===== config.mk =====
export PLATFORM = asap7
export DESIGN_NAME = z80_bus_bridge
export DESIGN_NICKNAME = d
export VERILOG_FILES = /design/src/rtl/z80_bus_pkg.sv /design/src/rtl/z80_wait_counter.sv /design/src/rtl/z80_bus_bridge.sv
export SDC_FILE = /design/constraint.sdc
export NUM_CORES = 1
export LEC_CHECK = 0
export BUFFER_PORTS_ARGS = -buffer_cell BUFx4_ASAP7_75t_R
export CORE_ASPECT_RATIO = 1.2
export CORE_MARGIN = 1
export CORE_UTILIZATION = 55
export CORNER = BC
export DETAILED_ROUTE_END_ITERATION = 8
export GPL_TIMING_DRIVEN = 0
export PLACE_DENSITY_LB_ADDON = 0.12
export SYNTH_ARGS = -nofsm -noshare
export SYNTH_HDL_FRONTEND = slang
export SYNTH_SLANG_ARGS = --single-unit

===== constraint.sdc =====
# times in ps, capacitances in fF
create_clock -name clk -period 280 [get_ports clk]
set_clock_uncertainty 5 [all_clocks]
set_input_delay 0 -clock clk [delete_from_list [all_inputs] [get_ports clk]]
set_output_delay 0 -clock clk [all_outputs]
set_load 1 [all_outputs]

===== src/rtl/z80_bus_pkg.sv =====
// z80_bus_pkg
//   Shared types and constants for the Z80 bus bridge: the bridge FSM state
//   encoding, the wait-counter width, and default values for the IO page and
//   the interrupt-acknowledge data byte.
package z80_bus_pkg;

  typedef enum logic [1:0] {
    IDLE,
    REQ,
    WAITST,
    DONE
  } state_t;

  localparam int         WAITCNT_W     = 4;
  localparam logic [7:0] IO_PAGE_DEF   = 8'h10;
  localparam logic [7:0] INTA_DATA_DEF = 8'hFF;

  // IO cycles only decode the low address byte; the high byte selects a page.
  function automatic logic [15:0] io_addr(input logic [7:0] page, input logic [7:0] port);
    return {page, port};
  endfunction

endpackage


===== src/rtl/z80_wait_counter.sv =====
// z80_wait_counter
//   Loadable down-counter used to insert extra wait states after a memory
//   acknowledge. Load has priority over decrement; decrement stops at zero.
// Ports
//   clk       in   clock
//   reset     in   asynchronous, active-high
//   load      in   load load_val this cycle
//   load_val  in   value to load
//   dec       in   decrement this cycle (ignored while zero)
//   count     out  current count
//   zero      out  count == 0
module z80_wait_counter
  import z80_bus_pkg::*;
(
  input  logic                 clk,
  input  logic                 reset,
  input  logic                 load,
  input  logic [WAITCNT_W-1:0] load_val,
  input  logic                 dec,
  output logic [WAITCNT_W-1:0] count,
  output logic                 zero
);

  logic [WAITCNT_W-1:0] cnt_d, cnt_q;

  always_comb begin
    // NOTE: default every always_comb output first so no path leaves it unassigned (no latch).
    cnt_d = cnt_q;
    if (load) begin
      cnt_d = load_val;
    end else if (dec && (cnt_q != '0)) begin
      cnt_d = cnt_q - 1'b1;
    end
  end

  // NOTE: sequential state uses non-blocking assignments so all flops update together.
  always_ff @(posedge clk or posedge reset) begin
    if (reset) begin
      cnt_q <= '0;
    end else begin
      cnt_q <= cnt_d;
    end
  end

  assign count = cnt_q;
  assign zero  = (cnt_q == '0);

endmodule


===== src/rtl/z80_bus_bridge.sv =====
// z80_bus_bridge
//   Converts raw Z80 bus strobes into a single req/ack transaction toward a
//   synchronous 64 KiB memory, stretching the CPU cycle with cpu_wait_n until
//   read data is valid. IO cycles map to page {IO_PAGE, cpu_a[7:0]}; interrupt
//   acknowledge returns INTA_DATA without touching memory.
// Ports
//   clk, reset                    clock, asynchronous active-high reset
//   cpu_a, cpu_dout               CPU address / write data
//   cpu_mreq_n, cpu_iorq_n        memory / IO request strobes
//   cpu_rd_n, cpu_wr_n            read / write strobes
//   cpu_m1_n, cpu_rfsh_n          fetch/INTA qualifier, refresh qualifier
//   cpu_di                        registered read data to the CPU
//   cpu_wait_n                    0 stretches the current bus cycle
//   mem_req, mem_we, mem_addr,
//   mem_wdata                     request toward memory, held until mem_ack
//   mem_rdata, mem_ack            memory response (ack is a one-cycle pulse)
//   cyc_io                        1 while the active transaction is IO
module z80_bus_bridge
  import z80_bus_pkg::*;
#(
  parameter logic [7:0] IO_PAGE   = IO_PAGE_DEF,
  parameter int         MEM_WAIT  = 0,
  parameter int         IO_WAIT   = 1,
  parameter logic [7:0] INTA_DATA = INTA_DATA_DEF
) (
  input  logic        clk,
  input  logic        reset,
  input  logic [15:0] cpu_a,
  input  logic [7:0]  cpu_dout,
  input  logic        cpu_mreq_n,
  input  logic        cpu_iorq_n,
  input  logic        cpu_rd_n,
  input  logic        cpu_wr_n,
  input  logic        cpu_m1_n,
  input  logic        cpu_rfsh_n,
  output logic [7:0]  cpu_di,
  output logic        cpu_wait_n,
  output logic        mem_req,
  output logic        mem_we,
  output logic [15:0] mem_addr,
  output logic [7:0]  mem_wdata,
  input  logic [7:0]  mem_rdata,
  input  logic        mem_ack,
  output logic        cyc_io
);

  localparam logic [WAITCNT_W-1:0] MEM_WAIT_C = WAITCNT_W'(MEM_WAIT);
  localparam logic [WAITCNT_W-1:0] IO_WAIT_C  = WAITCNT_W'(IO_WAIT);

  state_t state_d, state_q;
  logic [7:0]  di_d, di_q;
  logic        req_d, req_q;
  logic        we_d, we_q;
  logic [15:0] addr_d, addr_q;
  logic [7:0]  wdata_d, wdata_q;
  logic        io_d, io_q;
  logic        abort_d, abort_q;

  logic                 cnt_load, cnt_dec, wait_zero;
  logic [WAITCNT_W-1:0] wait_sel, wait_cnt;

  // Refresh cycles also pull mreq_n low; rfsh_n keeps them from qualifying.
  logic qual, inta, bus_idle;
  assign qual     = (!cpu_mreq_n || !cpu_iorq_n) && (!cpu_rd_n || !cpu_wr_n) && cpu_rfsh_n;
  assign inta     = !cpu_m1_n && !cpu_iorq_n && cpu_rfsh_n;
  assign bus_idle = cpu_mreq_n && cpu_iorq_n;
  assign wait_sel = io_q ? IO_WAIT_C : MEM_WAIT_C;

  z80_wait_counter u_wait_counter (
    .clk      (clk),
    .reset    (reset),
    .load     (cnt_load),
    .load_val (wait_sel),
    .dec      (cnt_dec),
    .count    (wait_cnt),
    .zero     (wait_zero)
  );

  always_comb begin
    state_d  = state_q;
    di_d     = di_q;
    req_d    = req_q;
    we_d     = we_q;
    addr_d   = addr_q;
    wdata_d  = wdata_q;
    io_d     = io_q;
    abort_d  = abort_q;
    cnt_load = 1'b0;
    cnt_dec  = 1'b0;

    case (state_q)
      IDLE: begin
        if (inta) begin
          di_d    = INTA_DATA;
          state_d = DONE;
        end else if (qual) begin
          // IO wins when mreq_n and iorq_n are both low.
          req_d   = 1'b1;
          we_d    = !cpu_wr_n;
          io_d    = !cpu_iorq_n;
          addr_d  = !cpu_iorq_n ? io_addr(IO_PAGE, cpu_a[7:0]) : cpu_a;
          wdata_d = cpu_dout;
          abort_d = 1'b0;
          state_d = REQ;
        end
      end

      REQ: begin
        // Once the CPU walks away the request still completes, but its ack is discarded.
        abort_d = abort_q || !qual;
        if (mem_ack) begin
          req_d = 1'b0;
          if (abort_q || !qual) begin
            abort_d = 1'b0;
            io_d    = 1'b0;
            state_d = IDLE;
          end else begin
            if (!we_q) begin
              di_d = mem_rdata;
            end
            cnt_load = 1'b1;
            state_d  = (wait_sel == '0) ? DONE : WAITST;
          end
        end
      end

      WAITST: begin
        if (!qual) begin
          io_d    = 1'b0;
          state_d = IDLE;
        end else begin
          cnt_dec = 1'b1;
          if ((wait_cnt == WAITCNT_W'(1)) || wait_zero) begin
            state_d = DONE;
          end
        end
      end

      DONE: begin
        // Hold here for the rest of the CPU cycle so a long wr_n cannot re-request.
        if (bus_idle) begin
          io_d    = 1'b0;
          state_d = IDLE;
        end
      end

      default: state_d = IDLE;
    endcase
  end

  always_ff @(posedge clk or posedge reset) begin
    if (reset) begin
      state_q <= IDLE;
      di_q    <= 8'h00;
      req_q   <= 1'b0;
      we_q    <= 1'b0;
      addr_q  <= 16'h0000;
      wdata_q <= 8'h00;
      io_q    <= 1'b0;
      abort_q <= 1'b0;
    end else begin
      state_q <= state_d;
      di_q    <= di_d;
      req_q   <= req_d;
      we_q    <= we_d;
      addr_q  <= addr_d;
      wdata_q <= wdata_d;
      io_q    <= io_d;
      abort_q <= abort_d;
    end
  end

  // Stretch immediately on a fresh strobe in IDLE; reset forces the released level.
  always_comb begin
    cpu_wait_n = 1'b1;
    if (!reset) begin
      case (state_q)
        IDLE:    cpu_wait_n = !(qual && !inta);
        REQ:     cpu_wait_n = 1'b0;
        WAITST:  cpu_wait_n = 1'b0;
        default: cpu_wait_n = 1'b1;
      endcase
    end
  end

  assign cpu_di    = di_q;
  assign mem_req   = req_q;
  assign mem_we    = we_q;
  assign mem_addr  = addr_q;
  assign mem_wdata = wdata_q;
  assign cyc_io    = io_q;

endmodule

==> results.md, run 1 <==
Outcome:
- The flow ran to the end, and the final reports show no timing, DRC or antenna violations.

Timing:
- The worst path needs 211.6 ps of the cycle, external delays included.
- The number of endpoints with negative hold slack in the final report is 0.
- The count of endpoints failing setup in the final report is 0.
- Derived from the worst setup path, the maximum achievable clock frequency is 4725 MHz.
- Dividing the final minimum period by the clock period gives 75.59%.
- The actual slew at the worst max-slew pin is 270.2 ps.
- The max-slew violation count came to 0.
- Headroom to the max-slew limit came out at 15.55%.
- Setup repair after global routing left no endpoint under its margin.
- The total negative slack for setup checks is 0 ps.
- Across all setup checks in the final design, the least slack found is 68.36 ps.

Place:
- OpenSTA, run right after detailed placement, puts the worst setup slack at 82.39 ps.
- Routability-driven placement finished with a final weighted congestion of 0.5514.
- During placement, the flow inserted port buffers numbering 75.
- The HPWL after detailed placement is 493 um.

Clock tree:
- The clock passes through at most 2 buffers.
- The root buffer cell is BUFx2.
- The number of gates given a new drive strength after cts is 0.
- Clock-pin slew was measured on the worst setup and hold paths at 29 ps.
- TritonCTS built the clock tree.
- The CTS sink count is 42.
- The number of clock buffers added by TritonCTS is 5.
- The maximum level of the CTS H-tree is 2.
- At the later pin of the worst-skew pair, clock insertion delay measures 40 ps.

Synthesis:
- The basic-gate share of the synthesized area counting and, or, nand and nor cells is 15.83%.
- After synthesis the netlist holds a flip-flop and latch count of 42.
- The number of distinct standard cells referenced by the synthesized netlist is 32.
- After Yosys synthesis, full adders, half adders and majority gates account for 0% of the synthesized area.
- The average footprint of a synthesized cell is 0.1465 um2.
- Of all cell types, the one taking the most synthesized area is DFFASRHQNx1.
- By area the synthesized netlist is led by DFFASRHQNx1 (51%), AOI21x1 (7.0%), OA21x2 (6.5%).
- The proportion of synthesized chip area in sequential cells is 50.53%.
- The largest family of logic cells by synthesized area is compound AO/OA/AOI/OAI gates.
- After technology mapping, the gate count stands at 215.
- After Yosys synthesis, XOR and XNOR cells account for 0% of the synthesized area.
- In this run the cell area of the synthesized design comes to 31.51 um2.
- The fraction of the mapped netlist area in compound gates is 23.51%.
- The proportion of netlist area held by the largest area contributor is 50.53%.
- The total of warnings raised by yosys is 1.

Worst setup path:
- STA puts the critical path data arrival time at 237 ps.
- Along the worst path, the maximum fanout reaches 10.
- The first element of the critical path is state_q[0].
- The worst setup path is captured at a register.
- The launch point of the worst reg-to-reg path is state_q[0].
- The startpoint-to-endpoint class of the critical path is register to register.
- The worst setup path is launched from a register.
- The worst path required time is 305 ps.

Detailed routing:
- For this block, the via count after detailed routing is 3161.
- In the routed design, unresolved DRC markers number 0.
- The number of vias per cell after detailed routing is 6.284.
- The sum of routed wire segments on M2 is 257 um.
- Wire segments on M3 add up to 537 um in the final route.
- The wire length on M4 is 131 um.
- The number of optimization iterations in the first detailed-route pass is 4.
- The final antenna-violating net count is 0.
- The iteration-0 DRC count of the detailed router is 32.
- Dividing the detail-routed wire length by the instance count gives 1.954 um.
- Summed over all layers, the routed wires come to 983 um.

Power and ir drop:
- The maximum resistive drop on vdd is 0.006001 V.
- The power per cell area is 26400 mW/mm2.
- The combinational share of power is 52.5%.
- The internal portion of total power is 897.7 uW.
- Total power for the finished layout comes to 1351 uW.
- Per report_power, the clock group accounts for 11.4% of the total.
- In this run switching power makes up 33.56% of total power.
- The cell leakage power is 0.02827 uW.
- In this run the power spent charging and discharging nets is 453.5 uW.
- The power share of the sequential group is 36.1%.

Layout:
- The final net count is 483.
- The number of antenna diodes in the final layout is 0.
- The fraction of layout instances using a drive strength above 1 is 54.40%.
- From synthesis to final layout, the design area changed by 62.47%.

Floorplan:
- The die extent in x is 8.909 um.
- In this run the core area contains 30 standard-cell rows.
- Pin placement for this block handled 77 I/O pins.
- The core region is 55.55 um2.
- The floorplan step set the die height to 10.29 um.
- The area enclosed by the die boundary is 91.68 um2.
- The initial core utilization is 56.72%.

GRT:
- Across every metal layer, demand over resource in global routing totals 13.35%.
- The number of global-route vias before repair was 3031.
- Entering global routing, the biggest net connects 44 pins.
- The global-route wire length before repair is 1524 um.
- After global routing the overflow that remains totals 0.

Worst hold path:
- The hold path startpoint is cpu_wr_n.
- The worst hold-check path type is primary input to register.

Run:
- The max-capacitance violation count is 0.
## timing repair
| item | CTS | global route |
|---|---|---|
| hold buffers | 101 | 3 |
| setup buffers | 0 | 0 |
| endpoints found under the hold margin | 40 | 3 |
## synth_stat cells (all sizes together)
master	n
AO21	3
NAND2	23
OR3	6
DFFASRHQN	42
OR5	2
AOI22	2
AND4	4
TIEHI	1
AND2	6
OA21	20
NAND3	1
OR2	1
OA211	4
OAI21	2
OR4	3
AOI21	19
AO32	2
NOR2	3
NOR3	1
AND5	1
INV	44
AO22	1
OA22	8
OAI22	1
BUF	12
AND3	2
OA31	1
## area by class of cell
type / instances / area, um2
plain buffers: 12 / 1.210
clock buffers: 7 / 0.8311
clock inverters: 1 / 0.07290
fillers: 153 / 4.359
inverters: 44 / 1.939
multi-input cells: 116 / 12.39
flip-flops and latches: 42 / 15.92
well taps: 60 / 1.750
tie cells: 42 / 1.837
repair buffers: 179 / 15.24
## cells in the final DEF (no fill, tap or decap), types with 3 or more instances in the layout
master,instances
AOI21x1,19
DFFASRHQNx1,42
AO21x1,3
OA211x2,4
BUFx6f,3
INVx1,43
TIEHIx1,42
OA22x2,8
BUFx3,5
BUFx2,112
OR3x1,5
NOR2x1,3
NAND2x1,23
OA21x2,20
OR4x1,3
AND4x1,4
AND2x2,6
BUFx4,75
## worst max-delay path, cell delays in order (launching register included)
cell	delay, ps
DFFASRHQNx1	43
BUFx3	20
NAND2x1	18
OR4x1	29
BUFx3	18
BUFx4f	22
NAND2x1	13
OA21x2	18
BUFx2	13
## layer usage
| layer | global-route usage (%) | up-vias | part of all wire [%] |
|---|---|---|---|
| M1 | - | 1116 | - |
| M5 | 5.337 | 0 | 5.9 |
| M7 | 0 | - | 0 |
| M2 | 25.22 | 1627 | 26 |
| M4 | 4.334 | 76 | 13 |
| M6 | 0 | 0 | 0 |
| M3 | 29.91 | 342 | 55 |
## path summary, 6_finish.rpt
kind,cells after the start,end,slack [ps]
max,8,mem_wdata[0],68
min,5,mem_we,2
max reg2reg,8,mem_wdata[0],68
min reg2reg,1,mem_addr[9],36
max in group asynchronous,2,u_wait_counter.count[3],203
min in group asynchronous,2,mem_wdata[7],22
## power groups by stage
stage               clock (uW)  sequential, uW  combinational (uW)
finish                     154             488                 709
global route               157             492                 732
CTS                        151             481                 682
detailed placement           0             488                 585
global placement             0             488                 578
floorplan                    0             479                 368
## logic make-up after synthesis
family | count (synthesis)
buf+inv | 56
other cells | 1
flops | 42
simple gates | 53
compound gates | 63
## registers in the layout, summed over array words and instances (netlist names)
register              cells
mem_wdata                 8
u_wait_counter.count      4
state_q                   2
cyc_io                    1
mem_we                    1
mem_req                   1
abort_q                   1
mem_addr                 16
cpu_di                    8
## stage by stage
stage	hold slack, ps	std cells	util [%]	instance area (um2)
after floorplan	-3.018	256	-	33.30
after global placement	14.70	391	76.88	42.70
after detailed placement	15.52	391	76.88	42.70
after CTS	-7.508	500	91.76	50.97
after global routing	0.7288	503	92.15	51.19
final	1.963	503	92.15	51.19
No activity file was read; power rests on OpenSTA's default activity.
==> inputs of run 2 (changes only) <==
- CORE_UTILIZATION: 55 -> 52
- clock period: 280 -> 210 ps (I/O delays scaled with it)
==> run 2 against run 1 <==
Net effect: register-to-register slack got worse by 63 ps; combinational power rose by 32%; core utilization fell by 5.4 points; clock power rose by 21%.
==> results.md, run 2 (synthesized netlist as in run 1, its figures left out) <==
Power and ir drop:
- Per report_power, the combinational group accounts for 52.9% of the total.
- VDD sags by at most 0.006748 V.
- The switching share of total power is 32.77%.
- The power per cell area is 34460 mW/mm2.
- The internal portion of total power is 1189 uW.
- Per report_power, the clock group accounts for 10.6% of the total.
- Summed over all nets, the switching power comes to 579.8 uW.
- For this design the static power due to leakage is 0.02832 uW.
- Registers are responsible for 36.5% of the overall power.

Place:
- The congestion estimate from routability-driven global placement came to 0.5412.
- The half-perimeter wire length after placement is 493.8 um.
- The number of port buffers is 75.
- The minimum setup slack after placement is 10.07 ps.

Detailed routing:
- The highest metal layer used by the detailed router is M5.
- Using the TritonRoute via totals, the vias-per-cell ratio works out to 5.866.
- Summed over all layers, the routed wires come to 839 um.
- The vias after detailed routing is 2968.
- The DRC violation count after routing is 0.
- The detail route stage leaves a number of antenna-violating nets equal to 0.
- The iteration-0 DRC count of the detailed router is 41.
- The wire length on M4 is 84 um.
- In the final routing, the length of wire on M2 measures 245 um.
- The routed design uses 466 um of M3 wire.
- The number of optimization iterations in the first detailed-route pass is 4.
- After detailed routing, the average wire length per cell comes to 1.658 um.

Layout:
- In the layout the commonest cells are BUFx2 (114), BUFx4 (75), INVx1 (42), DFFASRHQNx1 (42), TIEHIx1 (42).
- For this run, the post-layout net count is 484.
- The flip-flop count of the largest register after layout is 16.
- The post-route netlist has 54.95% of its cells at a drive strength greater than 1.
- The core occupancy in the finished layout is 86.70%.
- Leaving out fill and tap cells, the most frequent cell in the layout is BUFx2.
- The final antenna diode count is 0.
- The number of fill cells in the layout is 212.
- The area occupied by registers is 15.92 um2.
- The area added between synthesis and finish is 62.94%.
- In the final layout, the multi-input gates occupy 12.45 um2.

GRT:
- The first global-routing pass estimated 1366 um of wire.
- The number of global-route vias before repair came to 2983.
- The largest net degree at the start of global routing is 44.
- The aggregate global-route resource usage is 11.27%.
- For this run the aggregate overflow at the end of global routing stands at 0.

Worst setup path:
- The library cell appearing most often on the critical path is BUFx3.
- The critical path startpoint category is a register.
- On the critical path the largest part of the delay comes from buffers and inverters.
- The first element of the critical path is state_q[0].
- Together, buffers and inverters on the worst path number 4.
- The worst setup path is captured at a register.
- In this design, the stage delay of the slowest critical-path cell is 43 ps.
- The worst path required time is 232 ps.
- For the worst setup path, the data arrival time is 227 ps.
- Along the worst path, the maximum fanout reaches 10.
- The worst setup path is of the register to register kind.
- The slowest stage of the critical path is the DFFASRHQNx1 cell.
- The launch point of the worst reg-to-reg path is state_q[0].
- Traced cell by cell, the critical path runs through BUFx3, NAND2x2, OR4x1, BUFx3, BUFx4f, NAND2x1, OA21x2, BUFx2.

Clock tree:
- Clock tree synthesis inserted a total of 5 buffers.
- For the worst-skew pair, the clock arrives at the later sink with an insertion delay of 39 ps.
- The H-tree was split into 2 levels.
- The maximum number of buffers from clock root to sink is 2.
- The clock transition at the registers of the reported paths is 27 ps.
- TritonCTS built the clock tree.
- Clock tree synthesis found a total of 42 sinks.
- CTS placed an instance of BUFx2 at the clock tree root.

Floorplan:
- The initial core utilization is 53.21%.
- The cell row count is 31.
- The area enclosed by the die boundary is 95.84 um2.
- The die extent in x is 9.105 um.
- The count of boundary I/O pins is 77.
- From bottom edge to top edge, the die measures 10.53 um.
- The total area inside the core boundary comes to 59.21 um2.

Worst hold path:
- The min-delay analysis places its worst path in the category primary input to register.
- The worst hold path begins at cpu_mreq_n.

Outcome:
- The flow ran to the end, and the final reports show no timing, DRC or antenna violations.

Timing:
- The clock period could shrink to 204.4 ps.
- For the pin with the worst max-slew slack, the measured transition is 145.2 ps.
- The max-slew violation count is 0.
- Setup violations remaining at the end of the flow were counted as 0.
- Derived from the worst setup path, the maximum achievable clock frequency is 4893 MHz.
- The worst path meets setup with 5.613 ps of slack.
- The number of endpoints with negative hold slack in the final report is 0.
- The normalized max-slew margin is 54.62%.
- In the final timing run, aggregate negative setup slack is 0 ps.
- Of the available clock period, the critical path in the final layout requires 97.33%.
- Setup repair after global routing left no endpoint under its margin.

Run:
- The max-capacitance violation count is 0.
==> run 2: cell type report <==
cell class,count,area share [%]
clock buffer,8,1.647
tap,62,3.522
timing repair buffer,180,29.82
tie,42,3.579
buffer,12,2.357
inverter,44,3.806
multi-input combinational,116,24.25
sequential,42,31.01
==> run 2: power groups by stage <==
| stage | Sequential, uW | Combinational [uW] | Clock (uW) |
|---|---|---|---|
| 2_1_floorplan | 639 | 491 | 0 |
| 3_3_place_gp | 650 | 772 | 0 |
| 3_5_place_dp | 653 | 781 | 0 |
| 4_1_cts | 643 | 909 | 189 |
| 5_1_grt | 654 | 970 | 194 |
| 6_report | 646 | 936 | 187 |
==> run 2: timing repair <==
item                       CTS  global route
setup buffers                0             0
setup endpoints to repair    0             8
resized for setup            0             2
hold endpoints to repair    40            43
hold buffers               102             3
==> run 2: worst paths after layout <==
kind | cells past startpoint | slack [ps] | end
max reg2reg | 8 | 6 | mem_wdata[3]
min reg2reg | 1 | 36 | mem_addr[15]
min in group asynchronous | 4 | 9 | cpu_di[6]
min | 5 | 2 | state_q[0]
max | 8 | 6 | mem_wdata[3]
max in group asynchronous | 4 | 156 | u_wait_counter.count[3]
==> run 2: worst min-delay path, cell delays in order <==
cell     delay, ps
BUFx4           15
AOI22x1         10
NAND2x1         10
AO32x1          18
AOI21x1          6
==> run 2: metal layers <==
layer,global-route usage (%),vias to the layer above
M1,-,1118
M5,3.942,0
M2,20.79,1583
M4,3.807,52
M3,25.88,215
M7,0,-
M6,0,0
==> run 2: metrics by stage <==
| stage | cell area (um2) | hold slack, ps | power, uW | instances |
|---|---|---|---|---|
| global placement | 42.76 | 14.72 | 1422 | 393 |
| global route | 51.34 | 1.788 | 1818 | 506 |
| floorplan | 33.30 | -3.018 | 1130 | 256 |
| CTS | 51.04 | -7.085 | 1741 | 503 |
| finish | 51.34 | 2.173 | 1769 | 506 |
| detailed placement | 42.76 | 15.30 | 1434 | 393 |
==> inputs of run 3 (changes only) <==
- CORE_UTILIZATION: 52 -> 30
- CTS_CLUSTER_SIZE: not set -> 28
==> run 3 against run 2 <==
Net effect: the run now ends with hold timing unresolved; setup slack better by 1.7 ps; wire length down 13%; final cell count up 4.2%; clock-buffer cell count down 1; sequential power down 0.8%; die area up 57%; global-route usage down 5.0 points; final area up 1.1%; total power down 2.1%; non-clock buffer count up 1.
==> results.md, run 3 (synthesized netlist as in run 1, its figures left out) <==
Layout:
- The multi-input combinational cells in the finished layout cover a total of 12.45 um2.
- The number of fill cells in the layout is 581.
- Leaving out fill and tap cells, the most frequent cell in the layout is BUFx2.
- The repair_antennas step left the layout with diodes totalling 0.
- In the final layout, the share of cells above drive strength 1 is 55.06%.
- The register with the most flip-flops in the layout has 16 of them.
- The area added between synthesis and finish is 64.65%.
- In the layout the commonest cells are BUFx2 (111), BUFx4 (80), INVx1 (42), DFFASRHQNx1 (42), TIEHIx1 (42).
- In the final design database the tool counted 485 nets.
- In the final layout, flip-flops and latches occupy 15.92 um2.
- The final cell area excluding filler cells is 51.88 um2.

Floorplan:
- The cell row count is 41.
- Once the floorplan was initialized, standard cells occupied 30.64% of the core.
- The floorplan step set the die width to 11.36 um.
- The height of the chip is 13.23 um.
- The count of boundary I/O pins is 77.
- The core outline area is 102.8 um2.
- The area enclosed by the die boundary is 150.2 um2.

Worst hold path:
- The worst hold-check path type is primary input to async pin.

GRT:
- The total overflow left after global routing is 0.
- The first global-routing pass estimated 1222 um of wire.
- The largest net degree at the start of global routing is 44.
- The number of global-route vias before repair is 2836.
- The aggregate global-route resource usage is 6.300%.

Power and ir drop:
- The maximum resistive drop on vdd is 0.006770 V.
- The total power is 1731 uW.
- The cell leakage power is 0.02823 uW.
- The power per cell area is 33370 mW/mm2.

Clock tree:
- For the worst-skew pair, the clock arrives at the later sink with an insertion delay of 42 ps.
- Counting along the longest clock path gives a buffer depth of 2.
- The cell sitting at the root of the clock tree is a BUFx4.
- The clock drives 42 sinks.
- Buffers inserted during clock tree synthesis total 5.
- TritonCTS built the clock tree.
- The clock transition at the registers of the reported paths is 18 ps.
- The maximum level of the CTS H-tree is 2.
- The buffers inserted during post-CTS setup optimization is 0.

Worst setup path:
- Together, buffers and inverters on the worst path number 4.
- The category of cells accounting for the largest share of critical-path delay is simple AND/OR/NAND/NOR gates.
- The logic depth of the worst register-to-register path is 7.
- STA classifies the critical path startpoint as a register.
- The worst register-to-register path has a setup slack of 7 ps.
- The worst setup path is of the register to register kind.
- The worst path required time is 244 ps.
- The critical path's largest stage delay is 44 ps.
- The largest fanout of any net on the critical path is 8.
- The number of stages on the worst setup path is 7.
- The worst setup path is captured at a register.
- Traced cell by cell, the critical path runs through BUFx6f, INVx2, OR5x1, BUFx3, OR3x2, OA22x2, BUFx2.
- For this design, the slowest cell found on the critical path is DFFASRHQNx1.
- For the worst setup path, the data arrival time is 237 ps.

Detailed routing:
- For this run, design rule violations remaining after detail routing come to 0.
- The final antenna-violating net count is 0.
- The iteration-0 DRC count of the detailed router is 55.
- Wires add up to 728 um.
- The number of optimization iterations in the first detailed-route pass is 2.
- Across all layers, the routed design uses 2749 vias.
- The number of vias per cell after detailed routing is 5.216.
- The average wire per cell in the routed design is 1.381 um.

Place:
- The cell area reported after detailed placement is 43.35 um2.
- At the end of routability-driven placement, the weighted congestion stood at 0.5328.
- The count of buffers added on input and output ports is 75.
- The half-perimeter wire length after placement is 513.9 um.

Outcome:
- The final reports fail on hold timing.
- The flow ran to the end, but the final reports show violations.

Run:
- The max-capacitance violation count is 0.

Timing:
- The count of endpoints failing setup in the final report is 0.
- The final-layout worst hold slack is -0.1451 ps.
- The number of endpoints with negative hold slack in the final report is 1.
- The max-slew violation count is 0.
- At the pin with the least slew margin, the transition time is 137.1 ps.
- Measured against its own limit, the worst slew margin works out to 57.16%.
- The routed design could run at a clock period as short as 202.7 ps.
- The share of the clock period used by the worst path after layout is 96.50%.
- Static timing analysis puts the maximum clock frequency at 4934 MHz.
- Setup total negative slack on the finished layout was measured at 0 ps.
- Setup repair after global routing left no endpoint under its margin.
## run 3: power breakdown
| group | internal [uW] | switching, uW |
|---|---|---|
| registers | 529 | 112 |
| clock network | 71.9 | 98.3 |
| logic | 576 | 344 |
## run 3: what timing repair did
| item | 4_1_cts | 5_1_grt |
|---|---|---|
| resized for setup | 0 | 2 |
| setup endpoints to repair | 0 | 7 |
| endpoints found under the hold margin | 41 | 46 |
| hold buffers | 102 | 4 |
## run 3: stage by stage
stage / std cells / util [%] / setup slack (ps) / hold WS [ps]
finish: 527 / 50.45 / 7.341 / -0.1451
global route: 527 / 50.45 / 0.4261 / 1.271
CTS: 523 / 50.10 / 4.015 / -14.58
detailed placement: 413 / 42.16 / 4.575 / 15.57
global placement: 413 / 42.16 / 7.898 / 15.33
floorplan: 256 / - / 29.95 / -3.018
## run 3: layout make-up
cell class | count | share of cell area (%)
Tap cell | 82 | 4.609
Inverter | 44 | 3.766
Timing Repair Buffer | 181 | 29.65
Clock inverter | 1 | 0.1405
Multi-Input combinational cell | 116 | 24.00
Clock buffer | 7 | 1.265
Buffer | 12 | 2.333
Tie cell | 42 | 3.541
Sequential cell | 42 | 30.69
## run 3: worst register-to-register path, delay by kind of cell, from the launching register on
kind	cells	stage delay, ps
and+or+nand+nor	2	65
buffers and inverters	4	63
AOI/OAI and AO/OA	1	23
DFF	1	44
## run 3: final timing paths
check,startpoint,endpoint
setup / recovery,state_q[1],cpu_di[6]
hold / removal,reset,cpu_di[4]
setup reg to reg,state_q[1],cpu_di[6]
hold reg to reg,mem_addr[14],mem_addr[14]
max in group asynchronous,reset,mem_addr[8]
min in group clk,cpu_mreq_n,state_q[0]
## run 3: routing by layer
layer	track usage [%]	wire, um
M2	12.48	263
M3	12.82	358
M4	2.882	65
M5	2.817	41
M6	0	0
M7	0	0
